**config.mk**
```make
export PLATFORM = ihp-sg13g2
export DESIGN_NAME = ldmstm_sequencer
export DESIGN_NICKNAME = d
export VERILOG_FILES = /design/src/rtl/ldmstm_sequencer_pkg.sv /design/src/rtl/ldmstm_lowest_set.sv /design/src/rtl/ldmstm_sequencer.sv
export SDC_FILE = /design/constraint.sdc
export NUM_CORES = 1
export LEC_CHECK = 0
export ABC_AREA = 1
export BUFFER_PORTS_ARGS = -buffer_cell sg13g2_buf_2
export CORE_AREA = 20 20 182 185
export CTS_CLUSTER_DIAMETER = 60
export DETAILED_ROUTE_END_ITERATION = 16
export DIE_AREA = 0 0 202 205
export PLACE_DENSITY = 0.67
export SYNTH_ARGS = -nofsm -noshare
export SYNTH_HDL_FRONTEND = slang
export SYNTH_SLANG_ARGS = --single-unit
```
**constraint.sdc**
```tcl
create_clock -name clk -period 6.8 [get_ports clk]
set_input_delay 1.36 -clock clk [delete_from_list [all_inputs] [get_ports clk]]
set_output_delay 1.36 -clock clk [all_outputs]
set_load 0.02 [all_outputs]
```
**src/rtl/ldmstm_sequencer_pkg.sv**
```systemverilog
//==============================================================================
// Module   : ldmstm_sequencer_pkg
// Purpose  : Shared ARM_Constants definitions for the LDM/STM sequencer:
//            state encoding and the word address step.
// Revision : 1.0 - initial release
//==============================================================================
`default_nettype none

package ldmstm_sequencer_pkg;

  typedef enum logic [1:0] {
    ST_IDLE = 2'd0,
    ST_XFER = 2'd1,
    ST_WB   = 2'd2,
    ST_DONE = 2'd3
  } state_e;

  localparam logic [31:0] ADDR_STEP = 32'd4;

endpackage

`default_nettype wire

```
**src/rtl/ldmstm_lowest_set.sv**
```systemverilog
//==============================================================================
// Module   : ldmstm_lowest_set
// Purpose  : Combinational lowest-set-bit finder over a 16-entry register list.
// Revision : 1.0 - initial release
//==============================================================================
`default_nettype none

module ldmstm_lowest_set (
  input  logic [15:0] list_i,
  output logic [3:0]  idx_o,
  output logic        valid_o
);

  // Scan downwards so the lowest set bit is the last one to win.
  always_comb begin
    idx_o   = 4'd0;
    valid_o = |list_i;
    for (int i = 15; i >= 0; i--) begin
      if (list_i[i]) idx_o = i[3:0];
    end
  end

endmodule

`default_nettype wire

```
**src/rtl/ldmstm_sequencer.sv**
```systemverilog
//==============================================================================
// Module   : ldmstm_sequencer
// Purpose  : Sequences the transfers of an ARM LDM/STM block instruction.
//            Base writeback state is built only with LDMSTM_WRITEBACK_EN.
// Revision : 1.0 - initial release
//==============================================================================
`default_nettype none

module ldmstm_sequencer
  import ldmstm_sequencer_pkg::*;
(
  input  logic        clk,
  input  logic        rst_b,
  input  logic        start,
  input  logic [15:0] reglist,
  input  logic [31:0] base,
  input  logic        up,
  input  logic        pre,
  input  logic        load,
  input  logic        wb,
  output logic        busy,
  output logic        mem_req,
  input  logic        mem_ack,
  output logic [31:0] mem_addr,
  output logic        mem_rd,
  output logic [3:0]  reg_num,
  output logic        done,
  output logic        wb_valid,
  output logic [31:0] wb_data
);

  state_e      state_q, state_d;
  logic [15:0] list_q, list_d;
  logic [31:0] addr_q, addr_d;
  logic        load_q, load_d;
  logic [4:0]  count;
  logic [31:0] span;
  logic [31:0] first_addr;
  logic [3:0]  low_idx;
  logic        low_valid;
  logic        last_xfer;
  state_e      fin_start;
  state_e      fin_xfer;

  ldmstm_lowest_set u_lowest_set (
    .list_i  (list_q),
    .idx_o   (low_idx),
    .valid_o (low_valid)
  );

  always_comb begin
    count = 5'd0;
    for (int i = 0; i < 16; i++) begin
      count = count + {4'd0, reglist[i]};
    end
  end

  assign span = 32'(count) * ADDR_STEP;

  // Transfers always walk upwards, so a descending block starts at its bottom.
  always_comb begin
    case ({up, pre})
      2'b10:   first_addr = base;
      2'b11:   first_addr = base + ADDR_STEP;
      2'b00:   first_addr = base - span + ADDR_STEP;
      default: first_addr = base - span;
    endcase
  end

  assign last_xfer = ((list_q & (list_q - 16'd1)) == 16'd0);

`ifdef LDMSTM_WRITEBACK_EN
  logic        wb_q, wb_d;
  logic [31:0] wbval_q, wbval_d;

  assign fin_start = wb   ? ST_WB : ST_DONE;
  assign fin_xfer  = wb_q ? ST_WB : ST_DONE;
  assign wb_valid  = (state_q == ST_WB);
  assign wb_data   = wb_valid ? wbval_q : 32'd0;

  always_ff @(posedge clk or negedge rst_b) begin
    if (!rst_b) begin
      wb_q    <= 1'b0;
      wbval_q <= 32'd0;
    end else begin
      wb_q    <= wb_d;
      wbval_q <= wbval_d;
    end
  end

  always_comb begin
    wb_d    = wb_q;
    wbval_d = wbval_q;
    if (state_q == ST_IDLE && start) begin
      wb_d    = wb;
      wbval_d = up ? (base + span) : (base - span);
    end
  end
`else
  logic unused_wb;

  assign unused_wb = wb;
  assign fin_start = ST_DONE;
  assign fin_xfer  = ST_DONE;
  assign wb_valid  = 1'b0;
  assign wb_data   = 32'd0;
`endif

  always_ff @(posedge clk or negedge rst_b) begin
    if (!rst_b) begin
      state_q <= ST_IDLE;
      list_q  <= 16'd0;
      addr_q  <= 32'd0;
      load_q  <= 1'b0;
    end else begin
      state_q <= state_d;
      list_q  <= list_d;
      addr_q  <= addr_d;
      load_q  <= load_d;
    end
  end

  always_comb begin
    state_d = state_q;
    list_d  = list_q;
    addr_d  = addr_q;
    load_d  = load_q;
    case (state_q)
      ST_IDLE: begin
        if (start) begin
          list_d  = reglist;
          addr_d  = first_addr;
          load_d  = load;
          state_d = (reglist == 16'd0) ? fin_start : ST_XFER;
        end
      end
      ST_XFER: begin
        if (mem_req && mem_ack) begin
          list_d = list_q & ~(16'd1 << low_idx);
          addr_d = addr_q + ADDR_STEP;
          if (last_xfer) state_d = fin_xfer;
        end
      end
`ifdef LDMSTM_WRITEBACK_EN
      ST_WB:   state_d = ST_DONE;
`endif
      ST_DONE: state_d = ST_IDLE;
      default: state_d = ST_IDLE;
    endcase
  end

  assign busy     = (state_q != ST_IDLE);
  assign mem_req  = (state_q == ST_XFER) && low_valid;
  assign mem_addr = mem_req ? addr_q  : 32'd0;
  assign reg_num  = mem_req ? low_idx : 4'd0;
  assign mem_rd   = mem_req ? load_q  : 1'b0;
  assign done     = (state_q == ST_DONE);

endmodule

`default_nettype wire

```
* Word level (Yosys, flattened, before mapping)
Index checks and enable logic that the tools add are counted.
** Storage, ports and cells
- Flip-flop bits (word level) :: 51
- Bits of input ports :: 56
- Output and inout port bits :: 73
- Logic and storage cells :: 78
** Cells by class
- $add $sub $neg :: 20
- Eq/ne operators :: 7
- Shifts and indexed selects :: 1
- Multiplexer cells :: 31
- Bitwise operators :: 3
- Reductions and logical operators :: 12
** Operators with widths (count)
- $add A32 B3 Y32 const B :: 3
- $mux W32 :: 3
- $pmux W32 S3 :: 1
- $mux W4 :: 17
- $pmux W32 S2 :: 1
- $add A5 B1 Y5 :: 11
- $and A16 B16 Y16 :: 2
- $logic_not A16 Y1 :: 2
- $mux W16 :: 2
- $pmux W16 S2 :: 1
- $sub A32 B7 Y32 :: 1
- $not A16 Y16 :: 1
- $reduce_or A16 Y1 :: 1
- $shl A1 B4 Y16 const A :: 1
- $sub A16 B1 Y16 const B :: 1
- $mux W2 :: 4
- $eq A2 B2 Y1 const B :: 3
- $ne A2 B2 Y1 const B :: 3
- $reduce_and A3 Y1 :: 2
- $add A4 B1 Y5 :: 1
- $add A3 B1 Y4 :: 1
- $logic_not A2 Y1 :: 2
- $pmux W2 S2 :: 1
- $reduce_bool A2 Y1 :: 2
- other kinds (6) :: 7

* Longest topological paths before layout
- Depth after elaboration :: 21
- Mapped depth :: 51
- Mapped depth without buffers :: 51

* Hierarchy
A second synthesis with hierarchy kept.
** Second synthesis, totals
- Cells, all modules :: 1030
- Area, all modules :: 10721.1 sq um
** Modules (own cells, without submodules)
- ldmstm_sequencer :: instances 1, cells an instance 981, area each 10296.6 sq um, seq. area each 2498.4 sq um
- ldmstm_lowest_set :: instances 1, cells an instance 49, area each 424.6 sq um, seq. area each 0.0 sq um

* Least setup slack after synthesis
Ideal clock, no wire load.
- Kind :: input to register
- Start :: input port reglist[1]
- End :: register addr_q[31]
- Setup time :: 0.117 ns
- Arrival time :: 5.097 ns
- Data required time :: 6.683 ns
- Setup slack :: 1.586 ns
- Cell stages on the path :: 37
- Path buffers :: 0
- Cell sequence :: inv_1 -> nand2_2 -> nand3_1 -> nand3_1 -> nand3_1 -> nand3_1 -> nand3_1 -> nand3_1 -> nand3_1 -> nand3_1 -> o21ai_1 -> nand3_1 -> nand2_2 -> xnor2_1 -> nand2_2 -> nand2_2 -> nand2_2 -> nand4_1 -> nor3_2 -> nand4_1 -> nor3_2 -> nand3_1 -> nor2_2 -> nand3_1 -> nand2_2 -> nand2_1 -> o21ai_1 -> nand3_1 -> nor3_2 -> nand4_1 -> nor3_2 -> nand3_1 -> nand2b_1 -> nand3_1 -> nand2_1 -> nand2_2 -> nand2_2
** Between the ends
- Longest elaborated chain between the ends :: 20
** Ends and longest elaborated chain
- from (decl) :: line ldmstm_sequencer.sv:15 : input logic [15:0] reglist,
- $add A1 B1 Y2 * :: line ldmstm_sequencer.sv:54 : count = count + {4'd0, reglist[i]};
- $add A2 B1 Y3 * :: line ldmstm_sequencer.sv:54
- $add A3 B1 Y4 * :: line ldmstm_sequencer.sv:54
- $add A4 B1 Y5 * :: line ldmstm_sequencer.sv:54
- $add A5 B1 Y5 * (11 in a row) :: line ldmstm_sequencer.sv:54
- $sub A32 B7 Y32 * :: line ldmstm_sequencer.sv:65, ldmstm_sequencer.sv:66
- $add A32 B3 Y32 :: line ldmstm_sequencer.sv:65 : 2'b00: first_addr = base - span + ADDR_STEP;
- $pmux W32 S3 * :: line ldmstm_sequencer.sv:62 : case ({up, pre})
- $mux W32 * :: line ldmstm_sequencer.sv:130 : if (start) begin
- $pmux W32 S2 * :: line ldmstm_sequencer.sv:128 : case (state_q)
- to (signal assigned) :: line ldmstm_sequencer.sv:118 : addr_q <= addr_d;
- to (decl) :: line ldmstm_sequencer.sv:34 : logic [31:0] addr_q, addr_d;
Every way passes the cells marked *; elsewhere a longest branch is shown, timed or not. The select of a mux whose other input is x is not followed.
A chain may end at the register's enable or synchronous reset.

* Final worst setup path
- Start :: input port reglist[0]
- End :: register addr_q[31]
Same word-level chain as after synthesis.

==> metrics <==
share of layout cells above drive strength 1=12.6%; Static Leak=897 nW; final worst slack=approximately 0.87 ns; P_sw=0.775 mW; worst slack at placement=0.717 ns; worst-margin pin slew=0.286 ns; Max clock buf depth=2; multi-input logic area=6770 um^2; Chip Height=205 um; critical path's largest stage delay=approximately 0.24 ns; Crit Path Class=input pin to flip-flop; RSZ-0062 raised after global routing=no; Detail Placement HPWL=~21000 um; Final setup viols=0; dpl cells=about 1.1k; filler instances=1702; via count=between 6k and 7k; final hold slack=just over 0.3 ns; HP Class=flip-flop to flip-flop; Sink Count=51; most instantiated cells after synthesis=190 x nand2_1, 137 x inv_1, 121 x nand3_1; fin crit period=5.93 ns; Routed Metal2 length=around 12000 um; setup TNS=0 ns; Max Freq=0.169 GHz; synth top area cells=dfrbpq_1 24%, nand2_1 13%, nand3_1 10%; Final ANT Viol Nets=0; pwr/cell area=156 nW/um^2; Syn Area/Cell=10.3 um^2; Slew Viols, Final=0; switching share of power=42.3%; Slew HR=88.6%; sequential area share after synthesis=approximately a quarter; outcome=finished, final reports clean; WL final=24200 um; antenna diode count=0; dominant cell type by area after synthesis=dfrbpq_1; Hold Crit Depth=2; vias in the first global route=6614; final hold vios=0; Wirelength per Cell=around 21 um; cts repair resizes=0; most common cell in the netlist=nand2_1; Initial DRC Count=237; FF/Latch Area=~2500 um^2; Internal Pwr Total=1.06 mW; tap cells=0; Post-Layout Cell Count=~1.1k; DR vias/cell=5.67; GRT Total Usage=7.82%; Setup Fix Bufs, Post-CTS=0; max-cap viol count=0; cells on worst reg2reg path=31; CTS tree=done; Root Driver=buf_8; post-synthesis cell area=10600 um^2; Die Width=202 um; P&R area growth vs syn=11.5%; Slowest cell on crit path=nand4_1; Crit. End Element=flip-flop; worst vdd ir=~0.0043 V; Residual DRC=0; Final Power=1.83 mW; first-pass iteration count of the detailed router=4; worst skew pair latency=0.18 ns; net count reported at finish=1201; number of core rows=42; pins over their fanout limit=0; Clock transition at path regs=roughly 0.030 ns; combinational share of power=roughly 53%; Clk pwr share=9.7%; Reg power frac=37.0%; initial antenna violation count=0; Hold-fix buffers, CTS=0; Crit Path Max Fanout=6; RD Place Congestion=0.548; critical path required time=between 6 and 7 ns; aggregate global routing overflow=0; synth warn=1; CTS buffer count=9; Worst Setup Start Kind=input pin; Core Region=25700 um^2; routed wl Metal4=about 420 um; H-tree Lvls=3; Die Area=slightly above 40000 um^2; top_reg_cell synth=dfrbpq_1; routed wire length on Metal3=11800 um; Synth Instances=1022; first-pass GRT wire length=38800 um; Synth Register Bits=slightly above 50; largest net degree at the start of global routing=9; Synth cell types=30; crit path DAT=5.99 ns; clock skew=0.00354 ns; Port Buffer Count=94; Starting Density=41.2%; post-route clock period utilization=87.2%; Yosys top cell area share=23.6%; Ports=129; Worst path most repeated cell=nand3_1
cell families (layout without fill, tap and decap cells):
group           Yosys count  count (layout)  synth area share, %
mux                       5               5                0.858
simple gates            521             521                 41.1
buf+inv                 212             306                 12.3
flops                    51              51                 23.6
other cells               1              33               0.0687
compound gates          198             198                 17.4
xor+xnor                 34              34                 4.67
final timing paths:
kind | from | end | slack, ns
max | reglist[0] | addr_q[31] | 0.87
min | addr_q[30] | addr_q[30] | 0.31
max reg2reg | addr_q[2] | addr_q[31] | 3.17
min reg2reg | addr_q[30] | addr_q[30] | 0.31
max in group asynchronous | rst_b | addr_q[16] | 4.72
min in group asynchronous | rst_b | addr_q[30] | 1.40
per-layer routing:
layer	part of all wire [%]	vias to the layer above	GRT usage (%)
Metal1	-	3542	-
Metal2	50	2885	17.8
Metal3	49	78	13.8
Metal4	1.7	0	0.0430
Metal5	0	-	0
area by class of cell:
| type | count | share of cell area [%] |
|---|---|---|
| Sequential cell | 51 | 21.2 |
| Tie cell | 33 | 2.03 |
| Clock buffer | 9 | 1.80 |
| Inverter | 139 | 6.45 |
| Timing Repair Buffer | 153 | 10.9 |
| Clock inverter | 5 | 0.231 |
| Multi-Input combinational cell | 758 | 57.4 |
registers in the layout, indices dropped and copies added, names as in the netlist:
| name | flops |
|---|---|
| state_q | 2 |
| load_q | 1 |
| list_q | 16 |
| addr_q | 32 |
worst max-delay path, delay by kind of cell:
family,cells,cell delay [ns]
buf+inv,2,0.12
compound gates,2,0.27
simple gates,33,4.14
xor+xnor,1,0.11
power by group through the flow:
stage	registers, mW	logic, mW	clock network [mW]
6_report	0.678	0.978	0.177
5_1_grt	0.689	1.11	0.191
3_5_place_dp	0.682	0.976	0
3_3_place_gp	0.680	0.970	0
4_1_cts	0.678	0.982	0.179
2_1_floorplan	0.669	0.693	0
stage by stage:
stage / utilization (%) / instance area [um^2]
after global placement: 45.0 / 11500
after CTS: 45.9 / 11800
after global routing: 45.9 / 11800
after floorplan: - / 10800
after detailed placement: 45.0 / 11500
final: 45.9 / 11800
cells in the final DEF, fill, tap and decap left out, types with 9 or more instances in the layout:
cell      netlist  routed
nand2b_1       26      26
inv_1         137     142
nor2_1        100     100
tielo           1      33
nand3_1       121     121
a21oi_1        89      89
nor3_1         11      11
buf_2           3      94
nand2_2        24      24
nand4_1         9       9
o21ai_1        97      97
xnor2_1        30      30
dfrbpq_1       51      51
buf_8           0       9
buf_1          70      59
nand2_1       190     190
nor2b_1        11      11
(Power assumes the default switching activity.)
